===== config.mk =====
export PLATFORM = ihp-sg13g2
export DESIGN_NAME = system_muxer
export DESIGN_NICKNAME = d
export VERILOG_FILES = /design/src/rtl/system_muxer.sv
export SDC_FILE = /design/constraint.sdc
export NUM_CORES = 1
export LEC_CHECK = 0
export BUFFER_PORTS_ARGS = -buffer_cell sg13g2_buf_2
export CORE_ASPECT_RATIO = 0.75
export CORE_MARGIN = 20
export CORE_UTILIZATION = 50
export DETAILED_ROUTE_END_ITERATION = 8
export PLACE_DENSITY = 0.8
export SYNTH_ARGS = -nofsm -noshare
export SYNTH_HDL_FRONTEND = slang
export SYNTH_SLANG_ARGS = --single-unit
export TNS_END_PERCENT = 100

===== constraint.sdc =====
create_clock -name clock -period 4.6 [get_ports clock]
set_input_delay 0.46 -clock clock [delete_from_list [all_inputs] [get_ports clock]]
set_output_delay 0.46 -clock clock [all_outputs]
set_load 0.01 [all_outputs]

===== src/rtl/system_muxer.sv =====
// Program-stream muxer: packs video/audio elementary bytes into PES packets (optional pack header).
// Latency: first header byte valid the cycle after the IDLE decision; bytes stream back-to-back.
// Backpressure: valid/ready; the byte holds while Mux_Ready_I is low, payload stalls while the source FIFO is empty.
//
// Ports: clock/resetn (async active-low); Video_*/Audio_* = FWFT FIFO head byte, fill count, pop strobe;
// Flush_I allows short packets; End_I requests the program end code; Mux_* = valid/ready byte output;
// Done_O = end code fully sent.
// Build option: define SYSTEM_MUXER_PACK_HEADER_EN to emit a 14-byte pack header before every PES header.
module system_muxer #(
    parameter int PAYLOAD_LEN = 2048
) (
    input  logic        clock,
    input  logic        resetn,
    input  logic [7:0]  Video_Data_I,
    input  logic [15:0] Video_Count_I,
    output logic        Video_Read_O,
    input  logic [7:0]  Audio_Data_I,
    input  logic [15:0] Audio_Count_I,
    output logic        Audio_Read_O,
    input  logic        Flush_I,
    input  logic        End_I,
    output logic [7:0]  Mux_Data_O,
    output logic        Mux_Valid_O,
    input  logic        Mux_Ready_I,
    output logic        Done_O
);

    localparam logic [15:0] PLEN = 16'(PAYLOAD_LEN);

    typedef enum logic [2:0] {
        IDLE,
`ifdef SYSTEM_MUXER_PACK_HEADER_EN
        PACK,
`endif
        PES_HDR,
        PAYLOAD,
        END_CODE,
        DONE
    } state_t;

    state_t      state, state_nxt;
    logic [15:0] idx;         // byte index within the current state
    logic [15:0] len;         // payload length latched at selection
    logic        sel_audio;   // stream of the current packet
    logic        last_audio;  // stream served by the previous packet

    logic        video_elig, audio_elig, any_elig, pick_audio;
    logic [15:0] pick_count, sel_count, len_p3;
    logic [7:0]  sel_data;
    logic        fire;

    assign video_elig = (Video_Count_I >= PLEN) || (Flush_I && (Video_Count_I != 16'd0));
    assign audio_elig = (Audio_Count_I >= PLEN) || (Flush_I && (Audio_Count_I != 16'd0));
    assign any_elig   = video_elig || audio_elig;
    // On a tie, serve whichever stream did not go last.
    assign pick_audio = audio_elig && (!video_elig || !last_audio);
    assign pick_count = pick_audio ? Audio_Count_I : Video_Count_I;
    assign sel_count  = sel_audio ? Audio_Count_I : Video_Count_I;
    assign sel_data   = sel_audio ? Audio_Data_I : Video_Data_I;
    // PES_packet_length counts the 3 optional-header bytes after the length field.
    assign len_p3     = len + 16'd3;
    assign fire       = Mux_Valid_O && Mux_Ready_I;

    // State register and datapath registers
    always_ff @(posedge clock or negedge resetn) begin
        if (!resetn) begin
            state      <= IDLE;
            idx        <= 16'd0;
            len        <= 16'd0;
            sel_audio  <= 1'b0;
            last_audio <= 1'b1;
        end else begin
            state <= state_nxt;
            if (state_nxt != state) begin
                idx <= 16'd0;
            end else if (fire) begin
                idx <= idx + 16'd1;
            end
            if ((state == IDLE) && any_elig) begin
                len       <= (pick_count < PLEN) ? pick_count : PLEN;
                sel_audio <= pick_audio;
            end
            if ((state == PAYLOAD) && (state_nxt == IDLE)) begin
                last_audio <= sel_audio;
            end
        end
    end

    // Next-state logic
    always_comb begin
        state_nxt = state;
        case (state)
            IDLE: begin
                if (any_elig) begin
`ifdef SYSTEM_MUXER_PACK_HEADER_EN
                    state_nxt = PACK;
`else
                    state_nxt = PES_HDR;
`endif
                end else if (End_I) begin
                    state_nxt = END_CODE;
                end
            end
`ifdef SYSTEM_MUXER_PACK_HEADER_EN
            PACK:     if (fire && (idx == 16'd13)) state_nxt = PES_HDR;
`endif
            PES_HDR:  if (fire && (idx == 16'd8)) state_nxt = PAYLOAD;
            PAYLOAD:  if (fire && (idx == len - 16'd1)) state_nxt = IDLE;
            END_CODE: if (fire && (idx == 16'd3)) state_nxt = DONE;
            DONE:     state_nxt = DONE;
            default:  state_nxt = IDLE;
        endcase
    end

    // Output logic
    always_comb begin
        Mux_Data_O   = 8'h00;
        Mux_Valid_O  = 1'b0;
        Video_Read_O = 1'b0;
        Audio_Read_O = 1'b0;
        Done_O       = 1'b0;
        case (state)
`ifdef SYSTEM_MUXER_PACK_HEADER_EN
            PACK: begin
                Mux_Valid_O = 1'b1;
                case (idx[3:0])
                    4'd2:    Mux_Data_O = 8'h01;
                    4'd3:    Mux_Data_O = 8'hBA;
                    4'd4:    Mux_Data_O = 8'h44;
                    4'd6:    Mux_Data_O = 8'h04;
                    4'd8:    Mux_Data_O = 8'h04;
                    4'd9:    Mux_Data_O = 8'h01;
                    4'd10:   Mux_Data_O = 8'h01;
                    4'd11:   Mux_Data_O = 8'h89;
                    4'd12:   Mux_Data_O = 8'hC3;
                    4'd13:   Mux_Data_O = 8'hF8;
                    default: Mux_Data_O = 8'h00;
                endcase
            end
`endif
            PES_HDR: begin
                Mux_Valid_O = 1'b1;
                case (idx[3:0])
                    4'd2:    Mux_Data_O = 8'h01;
                    4'd3:    Mux_Data_O = sel_audio ? 8'hC0 : 8'hE0;
                    4'd4:    Mux_Data_O = len_p3[15:8];
                    4'd5:    Mux_Data_O = len_p3[7:0];
                    4'd6:    Mux_Data_O = 8'h80;
                    default: Mux_Data_O = 8'h00;
                endcase
            end
            PAYLOAD: begin
                Mux_Data_O   = sel_data;
                Mux_Valid_O  = (sel_count != 16'd0);
                Video_Read_O = !sel_audio && Mux_Valid_O && Mux_Ready_I;
                Audio_Read_O = sel_audio && Mux_Valid_O && Mux_Ready_I;
            end
            END_CODE: begin
                Mux_Valid_O = 1'b1;
                case (idx[3:0])
                    4'd2:    Mux_Data_O = 8'h01;
                    4'd3:    Mux_Data_O = 8'hB9;
                    default: Mux_Data_O = 8'h00;
                endcase
            end
            DONE:    Done_O = 1'b1;
            default: ;
        endcase
    end

endmodule


==> out/results.tsv, run 1 <==
metric	value	unit
status	completed	
sw power	301	uW
max-fanout violation count	0	
Fin. Hold Viols	0	
max cap viols	0	
Setup Skew	0.0110	ns
Routed WL	12500	um
post-route cell area	5900	um^2
Hold WC Path Type	register to register	
fin nets	510	
hold-fix buffers at CTS	0	
Clock Sinks	33	
Ys Warns	1	
Max clock buf depth	2	
drt drc	0	
Post-Syn Area per Cell	13.8	um^2
part of the power in registers	0.487	
Final Instance Count excl. Fillers	462	
headroom to the max-slew limit	0.845	
initial core utilization	0.522	
DP Wirelength	10100	um
Detail Route Antenna Nets	0	
postcts setup bufs	0	
Clock Latency Late Sink	0.23	ns
Switching Fraction	0.320	
synth top area cells	dfrbpq_1 (30%), xnor2_1 (5.8%), o21ai_1 (5.3%)	
Setup CP Type	register to register	
Arr. time, crit path	2.45	ns
post-placement cell area	5730	um^2
Mapped Area	5470	um^2
Worst setup EP type	register	
I/O pin cnt	65	
share of the synthesized area in the top cell type	0.295	
core area	10500	um^2
chip width	161	um
# resized after CTS	0	
gr ovfl total	0	
cell taking the most area after synthesis	dfrbpq_1	
drt initial violations	154	
sequential area share after synthesis	0.295	
vias in the first global route	3006	
Fmax	427	MHz
vias	3055	
Port Buf Inserts	64	
syn nets	449	
Wirelength per Cell	27.0	um
Max H-tree Level	3	
Combinational Power Share	0.349	
Worst-Margin Slew	0.389	ns
vias per cell	6.61	
Cell Rows	23	
clock share of power	0.164	
VDD IR max	2180	uV
Final setup viols	0	
R2R cell count	10	
Final period util	0.509	
Final Slew Violations	0	
TritonCTS Buffers	9	
synth cell count leaders	dfrbpq_1 (33), o21ai_1 (32), nand2_1 (28), a21oi_1 (25), nor3_1 (25)	
Pint	640	uW
Req. time, crit path	4.70	ns
RSZ-0062 raised after global routing	false	
GP Congestion	0.533	
Detailed Routing Iterations Pass 1	4	
Total Routing Usage GR	0.0797	
largest net degree at the start of global routing	9	
most frequent cell after synthesis	dfrbpq_1	
Tapcells	0	
global-route wire length before repair	19300	um
Core Util, Final	0.563	
chip height	131	um
root buffer selected by CTS	buf_4	
cells after synthesis	396	
diodes inserted	0	
Area Overhead vs Synth	7.82	%
Post-Place Cells	446	
crit path time final	2.34	ns
CTS tree	built	
initial antenna violation count	0	
synth unique cells	32	
Critical Path Start Type	register	
Most used DFF post-synth	dfrbpq_1	
critical path fanouts, max	8	
Final Total Pwr	941	uW
fraction of layout cells with a size suffix above 1	0.190	
pwr/cell area	160	nW/um^2
hold depth	2	
die area	21000	um^2
count of state elements after synthesis	33	
Post-Route Setup TNS	0	ns
Reg clk slew, reported paths	0.04	ns
Lkg Pwr	308	nW
## registers in the layout, indices dropped and copies added (netlist names)
| name | flops |
|---|---|
| last_audio | 1 |
| len | 12 |
| state | 3 |
| idx | 16 |
| sel_audio | 1 |
## cell type report
cell class	instances	area, um^2
Clock buffer	9	131
Clock inverter	7	38.1
Fill cell	619	4570
Inverter	20	112
Multi-Input combinational cell	304	3240
Sequential cell	33	1620
Timing Repair Buffer	89	762
## cells by family (layout without fill, tap and decap cells)
group	Yosys count	after routing	share of synthesized area
compound gates	72	72	0.128
xor+xnor	34	34	0.0902
buf+inv	59	125	0.112
flops	33	33	0.295
mux	12	12	0.0398
simple gates	186	186	0.334
## cell usage in the layout (no fill, tap or decap), drive strengths merged
master / synthesis / final
or4: 7 / 7
nor3: 36 / 36
nand2b: 6 / 6
a21oi: 25 / 25
buf: 39 / 98
a22oi: 8 / 8
nor2: 20 / 20
mux2: 12 / 12
nand2: 28 / 28
o21ai: 32 / 32
inv: 20 / 27
xnor2: 22 / 22
a21o: 2 / 2
nand3b: 3 / 3
and3: 5 / 5
a221oi: 5 / 5
nor4: 18 / 18
xor2: 12 / 12
and2: 22 / 22
or2: 9 / 9
dfrbpq: 33 / 33
or3: 1 / 1
nor2b: 6 / 6
nand4: 12 / 12
nand3: 13 / 13
## path summary, 6_finish.rpt
kind | slack, ns | start | endpoint
max | 2.26 | state[0] | idx[15]
min reg2reg | 0.33 | len[4] | len[4]
min | 0.33 | len[4] | len[4]
min in group asynchronous | 0.46 | resetn | idx[15]
max reg2reg | 2.26 | state[0] | idx[15]
max in group asynchronous | 3.62 | resetn | len[3]
## power by group through the flow
stage | Combinational [mW] | Sequential, mW | Clock [mW]
6_report | 0.329 | 0.458 | 0.155
5_1_grt | 0.356 | 0.461 | 0.171
4_1_cts | 0.325 | 0.458 | 0.158
3_5_place_dp | 0.323 | 0.462 | 0
3_3_place_gp | 0.315 | 0.462 | 0
2_1_floorplan | 0.286 | 0.438 | 0
## layer usage
metal | part of all wire | global-route usage | up-vias | routed length, um
Metal3 | 0.46 | 0.130 | 111 | 5680
Metal2 | 0.50 | 0.194 | 1410 | 6240
Metal4 | 0.042 | 0.00193 | 2 | 523
Metal1 | - | - | 1532 | -
Metal5 | 0.00048 | 0 | - | 6
## through the flow
stage | hold WS [ns] | setup WS [ns]
2_1_floorplan | 0.313 | 2.82
3_3_place_gp | 0.318 | 2.33
3_5_place_dp | 0.311 | 2.30
4_1_cts | 0.328 | 2.28
5_1_grt | 0.352 | 2.09
6_report | 0.331 | 2.26
## worst max-delay path, stage by stage (launching register included)
cell and delay [ns]:
dfrbpq_1 0.21, buf_1 0.15, nor2b_1 0.26, nor4_1 0.13
a22oi_1 0.15, and3_1 0.26, nand4_1 0.17, a221oi_1 0.35
buf_1 0.23, buf_1 0.23, nor3_2 0.09
No activity file was read; power rests on OpenSTA's default activity.
==> inputs of run 2 (changes only) <==
- PLACE_DENSITY: 0.8 -> 0.83
- clock period: 4.6 -> 2.04 ns (I/O delays scaled with it)
==> out/results.tsv, run 2 (synthesized netlist as in run 1, its figures left out) <==
metric	value	unit	change
drt drc	0		unchanged
wire length on Metal2	6430	um	+3.0%
Hold WC Path Type	input pin to async pin		
die area	21000	um^2	unchanged
VDD IR max	3390	uV	+55%
global-route wire length before repair	20400	um	+6.0%
headroom to the max-slew limit	0.853		+0.00803
drt initial violations	135		-12%
Routed WL	13000	um	+4.2%
Max clock buf depth	2		unchanged
R2R cell count	8		-2
vias per cell	6.38		-3.5%
Worst Path Buf+Inv	1		-2
hold slack	0.177	ns	-0.153 ns
pwr/cell area	360	nW/um^2	+130%
Reg clk slew, reported paths	0.05	ns	about the same
vias	2994		-2.0%
Req. time, crit path	2.14	ns	-2.56 ns
Final Slew Violations	0		unchanged
Detail Route Antenna Nets	0		unchanged
Core Util, Final	0.570		+0.00624
fin nets	517		+1.4%
Largest register FFs	16		unchanged
Top Layer Used	Metal5		
most common cell after layout, fill and taps aside	buf_2		
fraction of layout cells with a size suffix above 1	0.194		+0.00355
Tapcells	0		unchanged
Arr. time, crit path	1.99	ns	-0.46 ns
DP Wirelength	10700	um	+6.1%
vias in the first global route	3100		+3.1%
Fin. Hold Viols	0		unchanged
gr ovfl total	0		unchanged
status	completed		
I/O pin cnt	65		unchanged
Metal4 wire length	426	um	-19%
largest registers	idx: 16 flops, len: 12 flops, state: 3 flops		
Clock Latency Late Sink	0.23	ns	about the same
most frequent cells in the layout	buf_2 (65), o21ai_1 (32), dfrbpq_1 (32)		
Setup Skew	0.00924	ns	-0.00177 ns
core area	10500	um^2	unchanged
initial antenna violation count	0		unchanged
max cap viols	0		unchanged
critical-path cell list	or4_1, o21ai_1, nand4_1, a221oi_1, nand4_1, a221oi_1, buf_1, nor3_1		
Worst-Margin Slew	0.369	ns	-0.0201 ns
routed wl Metal3	6100	um	+7.4%
TritonCTS Buffers	9		unchanged
WP depth	8		-2
Post-Route Setup TNS	0	ns	unchanged
hold-fix buffers at CTS	0		unchanged
initial core utilization	0.522		unchanged
Clock Sinks	33		unchanged
Fmax	531	MHz	+24%
GP Congestion	0.578		+8.4%
Port Buf Inserts	64		unchanged
Final setup viols	0		unchanged
Final period util	0.924		+0.415
Worst setup EP type	register		
largest net degree at the start of global routing	9		unchanged
Detailed Routing Iterations Pass 1	4		unchanged
Slowest cell on crit path	or4_1		
Area Overhead vs Synth	9.02	%	
chip width	161	um	unchanged
RSZ-0062 raised after global routing	false		
Worst path top cell family by delay	simple AND/OR/NAND/NOR gates		
Most flops, register	idx		
max incr delay on CP	0.28	ns	-0.07 ns
critical path fanouts, max	6		-2
chip height	131	um	unchanged
crit path time final	1.88	ns	-0.458 ns
Wirelength per Cell	27.7	um	+2.7%
diodes inserted	0		unchanged
root buffer selected by CTS	buf_4		
max-fanout violation count	0		unchanged
CTS tree	built		
Cell Rows	23		unchanged
Total Routing Usage GR	0.0845		+0.00473
Critical Path Start Type	register		
Max H-tree Level	3		unchanged
Setup CP Type	register to register		
Lkg Pwr	308	nW	about the same
## run 2: metal layers
metal,up-vias,track usage
Metal3,77,0.142
Metal4,2,0
Metal5,-,0
Metal1,1540,-
Metal2,1375,0.202
## run 2: final timing paths
path	startpoint	to	slack, ns
max in group asynchronous	resetn	len[7]	1.31
min in group clock	Audio_Count_I[0]	len[0]	0.19
min reg2reg	state[2]	state[0]	0.35
max	len[0]	idx[5]	0.16
max reg2reg	len[0]	idx[5]	0.16
min	resetn	state[1]	0.18
## run 2: power by group
group	total (mW)	internal [mW]	switching, mW
Combinational	0.771	0.314	0.457
Sequential	1.03	0.965	0.0685
Clock	0.342	0.172	0.170
## run 2: stage by stage
| stage | instance area, um^2 | setup WS, ns | cells | power, mW |
|---|---|---|---|---|
| floorplan | 5470 | 0.378 | 396 | 1.63 |
| global placement | 5780 | 0.251 | 452 | 1.77 |
| detailed placement | 5780 | 0.190 | 452 | 1.80 |
| CTS | 5940 | 0.0184 | 468 | 2.15 |
| global route | 5970 | 0.0218 | 469 | 2.26 |
| finish | 5970 | 0.155 | 469 | 2.15 |
## run 2: area by class of cell
| cell class | count | area [um^2] |
|---|---|---|
| clock inverters | 7 | 38.1 |
| flip-flops and latches | 33 | 1620 |
| clock buffers | 9 | 131 |
| inverters | 20 | 112 |
| multi-input cells | 304 | 3250 |
| repair buffers | 96 | 815 |
| fillers | 600 | 4510 |
## run 2: timing repair
item                       in CTS  in global routing
setup buffers                   0                  1
setup endpoints to repair       0                  2
gates resized for setup         0                  3
==> inputs of run 3 (changes only) <==
- CELL_PAD_IN_SITES_DETAIL_PLACEMENT: not set -> 2
- CELL_PAD_IN_SITES_GLOBAL_PLACEMENT: not set -> 2
- CORE_UTILIZATION: 50 -> 32
- GPL_ROUTABILITY_DRIVEN: not set -> 0
- PLACE_DENSITY: 0.83 -> 0.85
==> out/results.tsv, run 3 (synthesized netlist as in run 1, its figures left out) <==
metric	value	unit	change
critical path fanouts, max	7		+1
status	completed		
Routed WL	16200	um	+25%
Max clock buf depth	2		unchanged
Final Slew Violations	0		unchanged
vias per cell	6.54		+2.5%
Total Routing Usage GR	0.0735		-0.0110
chip height	153	um	+17%
largest net degree at the start of global routing	9		unchanged
headroom to the max-slew limit	0.851		-0.00214
fin nets	529		+2.3%
Worst setup EP type	output port		
Wirelength per Cell	33.6	um	+21%
Setup CP Type	register to output port		
Setup Skew	0.00439	ns	-0.00485 ns
most frequent cells in the layout	buf_2 (70), buf_1 (37), dfrbpq_1 (33)		
Area Overhead vs Synth	12.6	%	
Core Util, Final	0.373		-0.197
vias	3146		+5.1%
Reg clk slew, reported paths	0.03	ns	-0.02 ns
vias in the first global route	3344		+7.9%
Clock Latency Late Sink	0.18	ns	-0.05 ns
R2R cell count	10		+2
Tapcells	0		unchanged
I/O pin cnt	65		unchanged
VDD IR max	5490	uV	+62%
global-route wire length before repair	24100	um	+18%
Req. time, crit path	1.84	ns	-0.30 ns
Detail Route Antenna Nets	0		unchanged
Hold WC Path Type	input pin to async pin		
Largest register FFs	16		unchanged
TritonCTS Buffers	9		unchanged
Port Buf Inserts	64		unchanged
Worst-Margin Slew	0.375	ns	+0.00537 ns
largest registers	idx: 16 flops, len: 12 flops, state: 3 flops		
Arr. time, crit path	1.76	ns	-0.23 ns
pwr/cell area	391	nW/um^2	+8.6%
Clock Sinks	33		unchanged
crit path time final	1.96	ns	+0.0748 ns
drt initial violations	148		+9.6%
Lkg Pwr	661	nW	+110%
gr ovfl total	0		unchanged
chip width	191	um	+19%
Post-Route Setup TNS	0	ns	unchanged
max cap viols	0		unchanged
drt drc	0		unchanged
CTS tree	built		
fraction of layout cells with a size suffix above 1	0.202		+0.00763
diodes inserted	0		unchanged
Fin. Hold Viols	0		unchanged
Critical Path Start Type	register		
die area	29300	um^2	+39%
Max H-tree Level	3		unchanged
Detailed Routing Iterations Pass 1	4		unchanged
Final setup viols	0		unchanged
Cell Rows	29		+26%
initial core utilization	0.331		-0.191
root buffer selected by CTS	buf_8		
core area	16500	um^2	+58%
Final period util	0.960		+0.0367
most common cell after layout, fill and taps aside	buf_2		
initial antenna violation count	0		unchanged
max-fanout violation count	0		unchanged
Fmax	510	MHz	-3.8%
DP Wirelength	12800	um	+19%
Most flops, register	idx		
run 3: cell types whose count changed in the layout (fill, tap and decap cells not counted), sizes merged:
cell,before,now
buf,105,117
run 3: layout make-up:
type | count | area, um^2
Clock buffer | 9 | 212
Clock inverter | 7 | 38.1
Fill cell | 1176 | 10400
Inverter | 20 | 112
Multi-Input combinational cell | 304 | 3260
Sequential cell | 33 | 1620
Timing Repair Buffer | 108 | 918
run 3: power breakdown:
group          switching (mW)  internal [mW]
Combinational           0.501          0.325
Clock                   0.213          0.334
Sequential             0.0657          0.968
run 3: final timing paths:
kind	startpoint	endpoint	slack, ns
min in group clock	Audio_Count_I[3]	len[3]	0.27
max	len[1]	Mux_Data_O[3]	0.08
min	resetn	idx[2]	0.25
max in group asynchronous	resetn	len[9]	1.21
max reg2reg	len[1]	idx[1]	0.10
min reg2reg	state[2]	state[0]	0.34
run 3: layer usage:
layer	routed length (um)	GRT usage	vias to the layer above
Metal1	-	-	1572
Metal2	8640	0.178	1523
Metal3	7330	0.122	51
Metal4	202	0	0
Metal5	0	0	-
run 3: what timing repair did:
action,CTS,global route
endpoints found under the setup margin,14,21
setup buffers,1,9
hold buffers,0,0
resized for setup,0,3
pin swaps,1,7
run 3: through the flow:
stage          cells  instance area (um^2)  hold WS [ns]  total power [mW]  setup WS [ns]
4_1_cts          472                  6060         0.242              2.39        0.00814
6_report         481                  6160         0.248              2.41         0.0806
3_3_place_gp     455                  5800         0.321              1.80          0.204
5_1_grt          481                  6160         0.240              2.53        -0.0381
2_1_floorplan    396                  5470         0.301              1.63          0.378
3_5_place_dp     455                  5800         0.328              1.83         0.0500
run 3: worst max-delay path, stage by stage (launching register included):
cell and delay [ns]:
dfrbpq_1 0.25, buf_1 0.14, o21ai_1 0.15, nor4_2 0.18, and2_1 0.14, and2_1 0.16, nand4_1 0.18, xor2_1 0.14
o21ai_1 0.11, buf_2 0.12
